File: config.mk
export PLATFORM = asap7
export DESIGN_NAME = ssd1331_spi_sequencer
export DESIGN_NICKNAME = d
export VERILOG_FILES = /design/src/rtl/ssd1331_spi_sequencer.sv
export SDC_FILE = /design/constraint.sdc
export NUM_CORES = 1
export LEC_CHECK = 0
export ABC_AREA = 0
export BUFFER_PORTS_ARGS = -buffer_cell BUFx4_ASAP7_75t_R
export CAP_MARGIN = 20
export CORE_ASPECT_RATIO = 0.5
export CORE_MARGIN = 1.5
export CORE_UTILIZATION = 25
export CORNER = BC
export CTS_CLUSTER_DIAMETER = 25
export CTS_CLUSTER_SIZE = 10
export DETAILED_ROUTE_END_ITERATION = 10
export HOLD_SLACK_MARGIN = 2.0
export MAX_ROUTING_LAYER = M5
export PLACE_DENSITY_LB_ADDON = 0.1
export SLEW_MARGIN = 20
export SYNTH_ARGS = -nofsm -noshare
export SYNTH_HDL_FRONTEND = slang
export SYNTH_SLANG_ARGS = --single-unit
File: constraint.sdc
# times in ps, capacitances in fF
create_clock -name i_SCK -period 240 [get_ports i_SCK]
set_clock_uncertainty 5 [all_clocks]
set_input_delay 0 -clock i_SCK [delete_from_list [all_inputs] [get_ports i_SCK]]
set_output_delay 0 -clock i_SCK [all_outputs]
set_load 5 [all_outputs]
File: src/rtl/ssd1331_spi_sequencer.sv
// rtl/ssd1331_spi_sequencer.sv - SSD1331 power-up and host byte sequencer for an 8-bit MOSI shifter
// Optional macro VCC_SEQ_EN: adds the VCC enable dwell between the init list and display-on.
module ssd1331_spi_sequencer #(
  parameter int RST_LOW_CYCLES   = 16,
  parameter int RST_WAIT_CYCLES  = 16,
  parameter int VCC_DELAY_CYCLES = 1024,
  parameter int CNT_W            = 20
) (
  input  logic       i_SCK,
  input  logic       i_RST_N,
  input  logic       i_TX_VALID,
  input  logic [7:0] i_TX_DATA,
  input  logic       i_TX_DC,
  output logic       o_TX_READY,
  output logic       o_INIT_DONE,
  output logic       o_SPI_START,
  output logic [7:0] o_SPI_DATA,
  output logic       o_SPI_DC,
  input  logic       i_SPI_FINAL_TX,
  output logic       o_CS,
  output logic       o_RES,
  output logic       o_VCCEN
);

  // A zero delay still spends one posedge in its state.
  localparam int RST_LOW_N  = (RST_LOW_CYCLES   < 1) ? 1 : RST_LOW_CYCLES;
  localparam int RST_WAIT_N = (RST_WAIT_CYCLES  < 1) ? 1 : RST_WAIT_CYCLES;
  localparam int VCC_N      = (VCC_DELAY_CYCLES < 1) ? 1 : VCC_DELAY_CYCLES;
  localparam logic [CNT_W-1:0] RST_LOW_LAST  = CNT_W'(RST_LOW_N - 1);
  localparam logic [CNT_W-1:0] RST_WAIT_LAST = CNT_W'(RST_WAIT_N - 1);
  localparam logic [CNT_W-1:0] VCC_LAST      = CNT_W'(VCC_N - 1);
  localparam logic [4:0]       ROM_LAST      = 5'd19;

  typedef enum logic [2:0] {
    S_RST_LOW,
    S_RST_WAIT,
    S_LOAD,
    S_WAIT_TX,
    S_DISP_ON,
    S_IDLE
`ifdef VCC_SEQ_EN
    , S_VCC
`endif
  } state_t;

  typedef enum logic [1:0] {
    SRC_ROM,
    SRC_DISP,
    SRC_HOST
  } src_t;

  state_t           state;
  src_t             src;
  logic [CNT_W-1:0] cnt;
  logic [CNT_W-1:0] cnt_last;
  logic             cnt_done;
  logic [4:0]       idx;
  logic [7:0]       host_data;
  logic             host_dc;

  function automatic logic [7:0] rom_byte(input logic [4:0] i);
    case (i)
      5'd0:    rom_byte = 8'hAE;
      5'd1:    rom_byte = 8'hA0;
      5'd2:    rom_byte = 8'h72;
      5'd3:    rom_byte = 8'hA1;
      5'd4:    rom_byte = 8'h00;
      5'd5:    rom_byte = 8'hA2;
      5'd6:    rom_byte = 8'h00;
      5'd7:    rom_byte = 8'hA4;
      5'd8:    rom_byte = 8'hA8;
      5'd9:    rom_byte = 8'h3F;
      5'd10:   rom_byte = 8'hAD;
      5'd11:   rom_byte = 8'h8E;
      5'd12:   rom_byte = 8'hB0;
      5'd13:   rom_byte = 8'h0B;
      5'd14:   rom_byte = 8'hB1;
      5'd15:   rom_byte = 8'h31;
      5'd16:   rom_byte = 8'hB3;
      5'd17:   rom_byte = 8'hF0;
      5'd18:   rom_byte = 8'hBB;
      5'd19:   rom_byte = 8'h3A;
      default: rom_byte = 8'h00;
    endcase
  endfunction

  always_comb begin
    cnt_last = VCC_LAST;
    case (state)
      S_RST_LOW:  cnt_last = RST_LOW_LAST;
      S_RST_WAIT: cnt_last = RST_WAIT_LAST;
      default:    cnt_last = VCC_LAST;
    endcase
  end

  assign cnt_done = (cnt == cnt_last);

  always_ff @(posedge i_SCK or negedge i_RST_N) begin
    if (!i_RST_N) begin
      state       <= S_RST_LOW;
      src         <= SRC_ROM;
      cnt         <= '0;
      idx         <= '0;
      host_data   <= '0;
      host_dc     <= 1'b0;
      o_TX_READY  <= 1'b0;
      o_INIT_DONE <= 1'b0;
      o_SPI_START <= 1'b0;
      o_SPI_DATA  <= '0;
      o_SPI_DC    <= 1'b0;
      o_CS        <= 1'b1;
      o_RES       <= 1'b0;
      o_VCCEN     <= 1'b0;
    end else begin
      // Counter runs only in delay states; everything else leaves it at zero for the next entry.
      cnt         <= '0;
      o_SPI_START <= 1'b0;
      case (state)
        S_RST_LOW: begin
          if (cnt_done) begin
            o_RES <= 1'b1;
`ifndef VCC_SEQ_EN
            o_VCCEN <= 1'b1;
`endif
            state <= S_RST_WAIT;
          end else begin
            cnt <= cnt + CNT_W'(1);
          end
        end
        S_RST_WAIT: begin
          if (cnt_done) begin
            src   <= SRC_ROM;
            state <= S_LOAD;
          end else begin
            cnt <= cnt + CNT_W'(1);
          end
        end
        S_LOAD: begin
          o_SPI_START <= 1'b1;
          o_CS        <= 1'b0;
          case (src)
            SRC_ROM: begin
              o_SPI_DATA <= rom_byte(idx);
              o_SPI_DC   <= 1'b0;
            end
            SRC_DISP: begin
              o_SPI_DATA <= 8'hAF;
              o_SPI_DC   <= 1'b0;
            end
            default: begin
              o_SPI_DATA <= host_data;
              o_SPI_DC   <= host_dc;
            end
          endcase
          state <= S_WAIT_TX;
        end
        S_WAIT_TX: begin
          if (i_SPI_FINAL_TX) begin
            case (src)
              SRC_ROM: begin
                idx <= idx + 5'd1;
                if (idx == ROM_LAST) begin
`ifdef VCC_SEQ_EN
                  o_VCCEN <= 1'b1;
                  state   <= S_VCC;
`else
                  state   <= S_DISP_ON;
`endif
                end else begin
                  state <= S_LOAD;
                end
              end
              SRC_DISP: begin
                o_INIT_DONE <= 1'b1;
                o_TX_READY  <= 1'b1;
                o_CS        <= 1'b1;
                state       <= S_IDLE;
              end
              default: begin
                o_TX_READY <= 1'b1;
                o_CS       <= 1'b1;
                state      <= S_IDLE;
              end
            endcase
          end
        end
`ifdef VCC_SEQ_EN
        S_VCC: begin
          if (cnt_done) begin
            state <= S_DISP_ON;
          end else begin
            cnt <= cnt + CNT_W'(1);
          end
        end
`endif
        S_DISP_ON: begin
          src   <= SRC_DISP;
          state <= S_LOAD;
        end
        S_IDLE: begin
          o_CS <= 1'b1;
          if (i_TX_VALID && o_TX_READY) begin
            host_data  <= i_TX_DATA;
            host_dc    <= i_TX_DC;
            src        <= SRC_HOST;
            o_TX_READY <= 1'b0;
            state      <= S_LOAD;
          end
        end
        default: state <= S_RST_LOW;
      endcase
    end
  end

endmodule

==> run summary, run 1 <==
Reg-to-reg slack, setup: 16 ps
Data required, critical path: 270 ps
Synthesized cell area: 42.2 um^2
Largest cells by area after synthesis: DFFASRHQNx1 (48%), NAND2x1 (6.8%), AO21x1 (4.1%)
FF+latch area: 20.1 um^2
Width of the die: 21.4 um
R2R Path End: cnt[18]$_DFF_PN0_
Synth cell count leaders: DFFASRHQNx1 (53), NAND2x1 (33), INVx1 (30)
Most frequent cell after synthesis: DFFASRHQNx1
P_leak: 28.1 nW
Share of layout cells above drive strength 1: 36.3%
Antenna cell count: 0
Pwr dens: 32000 nW/um^2
Top-area cell type share of the netlist area: 47.6%
Setup TNS: 0 ps
Max_slew headroom: 40.0%
Routed WL: 898 um
CP max FO: 6
Asr flop ratio synth: 100%
Status: completed
Die height: 12.2 um
Critical Path Sink: cnt[18]$_DFF_PN0_
Max_cap viols: 0
Buffer and inverter count on the worst path: 0
Worst Setup SP: cnt[3]$_DFF_PN0_
Fill count: 839
First-pass GRT wire length: 1480 um
Min-delay worst type: in -> reg
DRC viols: 0
Seq/Total Area, Yosys: 47.6%
Least-Margin Pin Slew: 192 ps
Nets@finish: 433
Detailed Place HPWL: 638 um
Syn_area_per_cell: 0.147 um^2
Final Util: 32.9%
TritonCTS clock tree: built
Synth Warn #: 1
H-tree depth: 2
Max Root-Sink Buffers: 2
Final setup violation count: 0
RSZ-0062 raised after global routing: no
FP Rows: 33
Distinct cells, synth: 36
Crit path time final: 224 ps
Reg2Reg Launch Point: cnt[3]$_DFF_PN0_
Largest net degree at the start of global routing: 54
Area of the multi-input gates: 19.7 um^2
Post-CTS setup repair buffer count: 0
CTS Root Cell: BUFx4
CP startpoint kind: flop
Peak supply drop: 5.65 mV
Synth Register Bits: 53
CP Data Arrival Time: 254 ps
Initial drt markers: 66
Top FF cell, synth: DFFASRHQNx1
All-Layer GR Usage: 5.66%
CTS Buf Count: 5
1st-pass router iterations: 4
Gpl congestion: 0.538
Initial Util: 25.8%
Final period util: 93.4%
FMAX: 4460 MHz
Worst path max stage delay: 49 ps
Worst skew pair latency: 46 ps
Crit-path leading delay family: simple AND/OR/NAND/NOR gates
CP max stage cell: DFFASRHQNx1
Die area: 261 um^2
Port bufs: 27
Worst-path clk slew: 23 ps
Worst-path cell chain: OR5x2, OR4x2, OR4x1, XOR2x2, AND2x4
Endpoint class of the critical path: flop
WL per Instance: 1.84 um
Overflow after GRT: 0
Area Growth Syn to Fin: 27.5%
Vias in the first global route: 3040
Max-slew violation count: 0
Post-route ant nets: 0
Core area: 164 um^2
I/O pins: 28
Cells after synthesis: 288
Via count: 3049
Reg2Reg Depth: 5
Via density: 6.26
Cell count along the critical path: 5
Hold violation count in the final report: 0
Crit Path Category: reg -> reg
Yosys top cell by area: DFFASRHQNx1
CTS Sinks: 53
==> cell families after synthesis <==
family / synth area share (%)
AOI/OAI and AO/OA: 17.7
xor gates and xnor gates: 3.80
buffers and inverters: 5.53
DFF: 47.6
other: 0.104
and+or+nand+nor: 25.3
==> metal layers <==
| layer | vias up | GRT usage [%] | share of wire [%] | wire length (um) |
|---|---|---|---|---|
| M5 | 0 | 1.29 | 4.0 | 36 |
| M6 | 0 | - | 0 | 0 |
| M1 | 1195 | - | - | - |
| M3 | 75 | 8.87 | 49 | 440 |
| M2 | 1746 | 9.61 | 43 | 388 |
| M4 | 33 | 1.32 | 3.8 | 34 |
| M7 | - | - | 0 | 0 |
==> sequential cells by signal, summed over array words and instances (netlist names) <==
signal / flops
cnt: 20
host_data: 8
o_SPI_DATA: 8
idx: 5
state: 3
src: 2
host_dc: 1
o_CS: 1
o_INIT_DONE: 1
o_SPI_DC: 1
o_SPI_START: 1
o_TX_READY: 1
o_VCCEN: 1
==> placed cells by master (no fill, tap or decap), types with 13 or more instances in the layout <==
cell         instances
DFFASRHQNx1         53
NAND2x1             33
AND2x2              14
TIEHIx1             53
BUFx3               15
OR3x1               13
AO21x1              20
BUFx4               32
OA21x2              13
BUFx2               45
INVx1               30
AND3x1              17
==> power by group <==
| part | switching (mW) | total (mW) | internal [mW] |
|---|---|---|---|
| clock network | 0.116 | 0.225 | 0.109 |
| logic | 0.458 | 0.938 | 0.479 |
| registers | 0.109 | 0.558 | 0.449 |
==> worst reg2reg max path, delay by kind of cell (launching register included) <==
kind                      cells  stage delay [ps]
xor gates and xnor gates      1               30
DFF                           1               49
and+or+nand+nor               4              131
==> per-stage QoR <==
step | power [mW] | instance area (um^2) | setup WS [ps] | hold WS, ps | cells
4_1_cts | 1.74 | 53.8 | 15.3 | 4.76 | 487
5_1_grt | 1.79 | 53.8 | 10.1 | 4.74 | 487
3_5_place_dp | 1.46 | 49.5 | 16.7 | 14.8 | 434
3_3_place_gp | 1.46 | 49.5 | 17.9 | 13.7 | 434
6_report | 1.72 | 53.8 | 15.9 | 5.14 | 487
2_1_floorplan | 1.27 | 44.5 | 5.51 | -30.8 | 340
==> how the worst min path moves through the flow <==
stage | start | endpoint | cells past startpoint
floorplan | i_RST_N | o_CS$_DFFE_PN1P_ | 0
global placement | i_RST_N | cnt[14]$_DFF_PN0_ | 1
detailed placement | i_RST_N | cnt[15]$_DFF_PN0_ | 1
CTS | i_TX_VALID | o_TX_READY$_DFFE_PN0P_ | 6
global route | i_TX_VALID | o_TX_READY$_DFFE_PN0P_ | 6
finish | i_SPI_FINAL_TX | o_INIT_DONE$_DFFE_PN0P_ | 6
==> final cells by class <==
class                           instances  share of cell area [%]
Sequential cell                        53                    37.3
Clock buffer                            7                    1.82
Tie cell                               53                    4.31
Clock inverter                          1                   0.163
Timing Repair Buffer                   87                    13.7
Inverter                               30                    2.44
Tap cell                               66                    3.58
Multi-Input combinational cell        190                    36.7
==> timing repair <==
action                    CTS  global route
gates resized for setup     0             0
hold buffers               45             0
hold endpoints to repair   67             0
Power figures use the tool's default switching activity.
==> run 2: changes to the inputs <==
==> constraint.sdc (replaced) <==
# times in ps, capacitances in fF
create_clock -name i_SCK -period 237 [get_ports i_SCK]
set_clock_uncertainty 5 [all_clocks]
set_input_delay 0 -clock i_SCK [delete_from_list [all_inputs] [get_ports i_SCK]]
set_output_delay 0 -clock i_SCK [all_outputs]
set_load 5 [all_outputs]
==> run summary, run 2 (synthesis results as in run 1) <==
Status: completed
HP Start: i_SPI_FINAL_TX
Detailed Place HPWL: 643 um (+0.89%)
Die area: 261 um^2 (unchanged)
Data required, critical path: 268 ps (-2 ps)
Post-route ant nets: 0 (unchanged)
Vias in the first global route: 2962 (-2.6%)
CP startpoint kind: flop
Largest regs: cnt x20, host_data x8, o_SPI_DATA x8
Area Growth Syn to Fin: 26.9%
Crit Path Category: reg -> reg
CP Data Arrival Time: 255 ps (about the same)
P_leak: 27.9 nW (-0.68%)
Hold violation count in the final report: 0 (unchanged)
CTS Root Cell: BUFx4
Worst skew pair latency: 46 ps (about the same)
Die height: 12.2 um (unchanged)
Overflow after GRT: 0 (unchanged)
Port bufs: 27 (unchanged)
Max_slew headroom: 39.1% (-0.94 points)
Final period util: 94.5% (+1.1 points)
Seq pwr share: 33.4% (+1.0 points)
Nets@finish: 434 (+0.23%)
Setup TNS: 0 ps (unchanged)
CP max FO: 6 (unchanged)
Gpl congestion: 0.532 (-1.1%)
Max_cap viols: 0 (unchanged)
Dpl cells: 435 (+0.23%)
All-Layer GR Usage: 5.58% (-0.072 points)
Reg2Reg Depth: 5 (unchanged)
Hold_ws: 5.33 ps (+0.185 ps)
Core area: 164 um^2 (unchanged)
Switching power: 692 uW (+1.4%)
Switching Fraction: 40.8% (+1.2 points)
Endpoint class of the critical path: flop
Max Root-Sink Buffers: 2 (unchanged)
I/O pins: 28 (unchanged)
Fill count: 779 (-7.2%)
Worst slack at placement: 14.1 ps (-2.65 ps)
Pwr dens: 31600 nW/um^2 (-1.1%)
Most flops, register: cnt
Initial drt markers: 29 (-56%)
Power Internal: 1.00 mW (-3.4%)
First-pass GRT wire length: 1470 um (-0.94%)
H-tree depth: 2 (unchanged)
Least-Margin Pin Slew: 195 ps (+3.00 ps)
DRC viols: 0 (unchanged)
Setup ws final: 13.1 ps (-2.78 ps)
Combinational power share: 56.1% (+1.6 points)
Worst-case hold path end point: o_INIT_DONE$_DFFE_PN0P_
Post-CTS setup repair buffer count: 0 (unchanged)
Via density: 6.39 (+2.1%)
Via count: 3118 (+2.3%)
R2R Path End: cnt[18]$_DFF_PN0_
FMAX: 4470 MHz (about the same)
Width of the die: 21.4 um (unchanged)
RSZ-0062 raised after global routing: no
Worst-path clk slew: 23 ps (about the same)
Routed WL: 891 um (-0.78%)
Clk pwr share: 10.5% (-2.6 points)
Largest net degree at the start of global routing: 54 (unchanged)
Crit path time final: 224 ps (-0.222 ps)
Initial Util: 25.8% (unchanged)
Final Util: 32.8% (-0.13 points)
Min-Delay Path Depth: 6 (unchanged)
Peak supply drop: 4.20 mV (-26%)
1st-pass router iterations: 5 (+1)
Max reg flops: 20 (unchanged)
Non-Filler Instances: 488 (+0.21%)
Antenna cell count: 0 (unchanged)
Gates resized, CTS repair: 0 (unchanged)
Reg2Reg Launch Point: cnt[3]$_DFF_PN0_
Leading cell types in the layout, fill and taps excluded: DFFASRHQNx1 (53), TIEHIx1 (53), BUFx2 (46)
Share of layout cells above drive strength 1: 36.5% (+0.15 points)
Min-delay worst type: in -> reg
TritonCTS clock tree: built
Reg-to-reg slack, setup: 13 ps (-3 ps)
CTS Sinks: 53 (unchanged)
Max-slew violation count: 0 (unchanged)
CTS Buf Count: 5 (unchanged)
Final setup violation count: 0 (unchanged)
FP Rows: 33 (unchanged)
WL per Instance: 1.83 um (-0.98%)
run 2: changes by cell type in the layout (fill, tap and decap cells not counted), sizes merged:
cell,change
INV,+1
run 2: worst max-delay path, cell delays in order (launching register included):
cell	delay (ps)
DFFASRHQNx1	49
OR5x2	41
OR4x2	40
OR4x1	37
XOR2x2	29
AND2x4	13
run 2: worst max path at each step:
stage               cells past startpoint              from                end
detailed placement                      5  cnt[3]$_DFF_PN0_  cnt[18]$_DFF_PN0_
finish                                  5  cnt[3]$_DFF_PN0_  cnt[18]$_DFF_PN0_
CTS                                     5  cnt[3]$_DFF_PN0_  cnt[18]$_DFF_PN0_
floorplan                               5  cnt[0]$_DFF_PN0_  cnt[18]$_DFF_PN0_
global route                            5  cnt[3]$_DFF_PN0_  cnt[18]$_DFF_PN0_
global placement                        5  cnt[3]$_DFF_PN0_  cnt[18]$_DFF_PN0_
run 2: stage by stage:
step,total power [mW],instance area [um^2]
floorplan,1.29,44.5
global placement,1.48,49.5
detailed placement,1.48,49.5
CTS,1.71,53.6
global route,1.77,53.6
finish,1.69,53.6
run 2: layout make-up:
type                            count  area (um^2)  area share, %
Clock buffer                        6        0.583           1.09
Clock inverter                      2        0.175          0.327
Inverter                           30         1.31           2.45
Multi-Input combinational cell    190         19.7           36.8
Sequential cell                    53         20.1           37.5
Tap cell                           66         1.92           3.59
Tie cell                           53         2.32           4.33
Timing Repair Buffer               88         7.44           13.9
run 2: routing by layer:
metal / routed length [um] / share of wire, % / GRT usage [%]
M6: 0 / 0 / -
M2: 375 / 42 / 9.75
M5: 34 / 3.8 / 1.21
M3: 433 / 49 / 8.53
M4: 47 / 5.3 / 1.36
M7: 0 / 0 / -
run 2: power groups by stage:
stage	clock network [mW]	logic, mW	registers [mW]
2_1_floorplan	0	0.753	0.537
3_3_place_gp	0	0.902	0.576
3_5_place_dp	0	0.904	0.577
4_1_cts	0.184	0.958	0.568
5_1_grt	0.193	0.999	0.576
6_report	0.179	0.950	0.565
run 2: repair_timing:
| item | in CTS | in global routing |
|---|---|---|
| hold buffers | 45 | 0 |
| endpoints found under the setup margin | 0 | 0 |
| hold endpoints to repair | 67 | 0 |
==> run 3: changes to the inputs <==
--- a/config.mk
+++ b/config.mk
@@ -9,7 +9,7 @@
 export BUFFER_PORTS_ARGS = -buffer_cell BUFx4_ASAP7_75t_R
 export CAP_MARGIN = 20
 export CORE_ASPECT_RATIO = 0.5
-export CORE_MARGIN = 1.5
+export CORE_MARGIN = 1
 export CORE_UTILIZATION = 25
 export CORNER = BC
 export CTS_CLUSTER_DIAMETER = 25
==> run summary, run 3 (synthesis results as in run 1) <==
Status: completed
H-tree depth: 2 (unchanged)
Worst skew pair latency: 44 ps (about the same)
M2 Wirelength: 377 um (+0.53%)
P_leak: 27.8 nW (-0.31%)
Max_slew headroom: 40.4% (+1.3 points)
CP Data Arrival Time: 254 ps (about the same)
FP Rows: 33 (unchanged)
Crit-path leading delay family: simple AND/OR/NAND/NOR gates
Max-slew violation count: 0 (unchanged)
Share of layout cells above drive strength 1: 36.2% (-0.30 points)
Least-Margin Pin Slew: 191 ps (-4.08 ps)
Reg-to-reg slack, setup: 10 ps (-3 ps)
Reg2Reg Launch Point: cnt[3]$_DFF_PN0_
Worst Setup SP: cnt[3]$_DFF_PN0_
Area Growth Syn to Fin: 26.6%
Final period util: 95.6% (+1.2 points)
Largest net degree at the start of global routing: 54 (unchanged)
Die area: 228 um^2 (-12%)
Min-delay worst type: in -> reg
Initial drt markers: 86 (+200%)
Worst-path clk slew: 23 ps (about the same)
Width of the die: 20.4 um (-4.7%)
Largest regs: cnt x20, host_data x8, o_SPI_DATA x8
Gpl congestion: 0.541 (+1.6%)
CTS Sinks: 53 (unchanged)
Critical Path Sink: cnt[18]$_DFF_PN0_
CP max stage cell: DFFASRHQNx1
FF+latch area: 20.1 um^2 (unchanged)
WL per Instance: 1.78 um (-2.5%)
Data required, critical path: 265 ps (-3 ps)
Peak supply drop: 4.88 mV (+16%)
First-pass GRT wire length: 1450 um (-1.5%)
CP startpoint kind: flop
Buffer and inverter count on the worst path: 0 (unchanged)
CTS Root Cell: BUFx4
Core area: 163 um^2 (-0.29%)
Via density: 6.39 (about the same)
All-Layer GR Usage: 6.38% (+0.80 points)
CTS Buf Count: 5 (unchanged)
Post-CTS setup repair buffer count: 0 (unchanged)
RSZ-0062 raised after global routing: no
FMAX: 4410 MHz (-1.2%)
CP max FO: 6 (unchanged)
Most flops, register: cnt
Pwr dens: 31700 nW/um^2 (+0.23%)
Max reg flops: 20 (unchanged)
Routed WL: 865 um (-2.9%)
Crit Path Category: reg -> reg
Reg2Reg Depth: 5 (unchanged)
M3 WL post-DR: 428 um (-1.2%)
Cell count along the critical path: 5 (unchanged)
Vias in the first global route: 3048 (+2.9%)
Final Power: 1.69 mW (about the same)
Port bufs: 27 (unchanged)
Via count: 3104 (-0.45%)
Detailed Place HPWL: 609 um (-5.4%)
Overflow after GRT: 0 (unchanged)
Nets@finish: 432 (-0.46%)
Max Root-Sink Buffers: 2 (unchanged)
Area of the multi-input gates: 19.7 um^2 (unchanged)
Hold_ws: 3.46 ps (-1.87 ps)
Setup TNS: 0 ps (unchanged)
Endpoint class of the critical path: flop
R2R Path End: cnt[18]$_DFF_PN0_
Max_cap viols: 0 (unchanged)
Post-route ant nets: 0 (unchanged)
Leading cell types in the layout, fill and taps excluded: DFFASRHQNx1 (53), TIEHIx1 (53), BUFx2 (44)
Die height: 11.2 um (-8.2%)
Fill count: 775 (-0.51%)
Initial Util: 25.9% (+0.076 points)
Worst-path cell chain: OR5x2, OR4x2, OR4x1, XOR2x2, AND2x4
DRC viols: 0 (unchanged)
Hold violation count in the final report: 0 (unchanged)
Worst path max stage delay: 49 ps (about the same)
Final Util: 32.8% (about the same)
1st-pass router iterations: 3 (-2)
Antenna cell count: 0 (unchanged)
I/O pins: 28 (unchanged)
Final setup violation count: 0 (unchanged)
WL M4: 36 um (-23%)
Crit path time final: 227 ps (+2.78 ps)
TritonCTS clock tree: built
==> run 3: changes by cell type in the layout (fill, tap and decap cells not counted), sizes merged <==
cell / delta
BUF: -2
==> run 3: cell type report <==
| class | count | share of cell area (%) |
|---|---|---|
| repair buffers | 86 | 13.6 |
| clock inverters | 2 | 0.327 |
| inverters | 30 | 2.46 |
| flip-flops and latches | 53 | 37.6 |
| tie cells | 53 | 4.34 |
| multi-input cells | 190 | 36.9 |
| well taps | 66 | 3.60 |
| clock buffers | 6 | 1.09 |
==> run 3: worst min-delay path by stage <==
stage / startpoint / endpoint / slack [ps] / cells after the start
floorplan: i_RST_N / o_CS$_DFFE_PN1P_ / -31 / 0
detailed placement: i_RST_N / idx[2]$_DFFE_PN0P_ / 15 / 1
global route: i_TX_DATA[4] / host_data[4]$_DFFE_PN0P_ / 2 / 5
global placement: i_RST_N / idx[2]$_DFFE_PN0P_ / 16 / 1
finish: i_TX_DATA[4] / host_data[4]$_DFFE_PN0P_ / 3 / 5
CTS: i_TX_DATA[4] / host_data[4]$_DFFE_PN0P_ / 2 / 5
==> run 3: metrics by stage <==
step | std cells | cell area (um^2) | worst slack [ps]
5_1_grt | 486 | 53.4 | 7.08
6_report | 486 | 53.4 | 10.3
2_1_floorplan | 340 | 44.5 | 2.51
3_5_place_dp | 435 | 49.5 | 13.8
3_3_place_gp | 435 | 49.5 | 14.9
4_1_cts | 486 | 53.4 | 10.3
==> run 3: worst min-delay path, stage by stage <==
cell and delay (ps):
BUFx2 11, BUFx4 17, BUFx2 13, OA21x2 15, BUFx2 12
==> run 3: repair_timing <==
| action | 4_1_cts | 5_1_grt |
|---|---|---|
| gates resized for setup | 0 | 0 |
| hold buffers | 43 | 0 |
| hold endpoints to repair | 67 | 0 |
==> run 3: power by group <==
part           total, mW  internal (mW)  switching, mW
clock network      0.177         0.0621          0.115
registers          0.564          0.454          0.109
logic              0.953          0.485          0.468
==> run 3: per-layer routing <==
layer	track usage [%]	share of wire, %
M2	11.0	44
M3	10.3	49
M4	1.33	4.2
M5	1.12	2.7
M6	-	0
M7	-	0
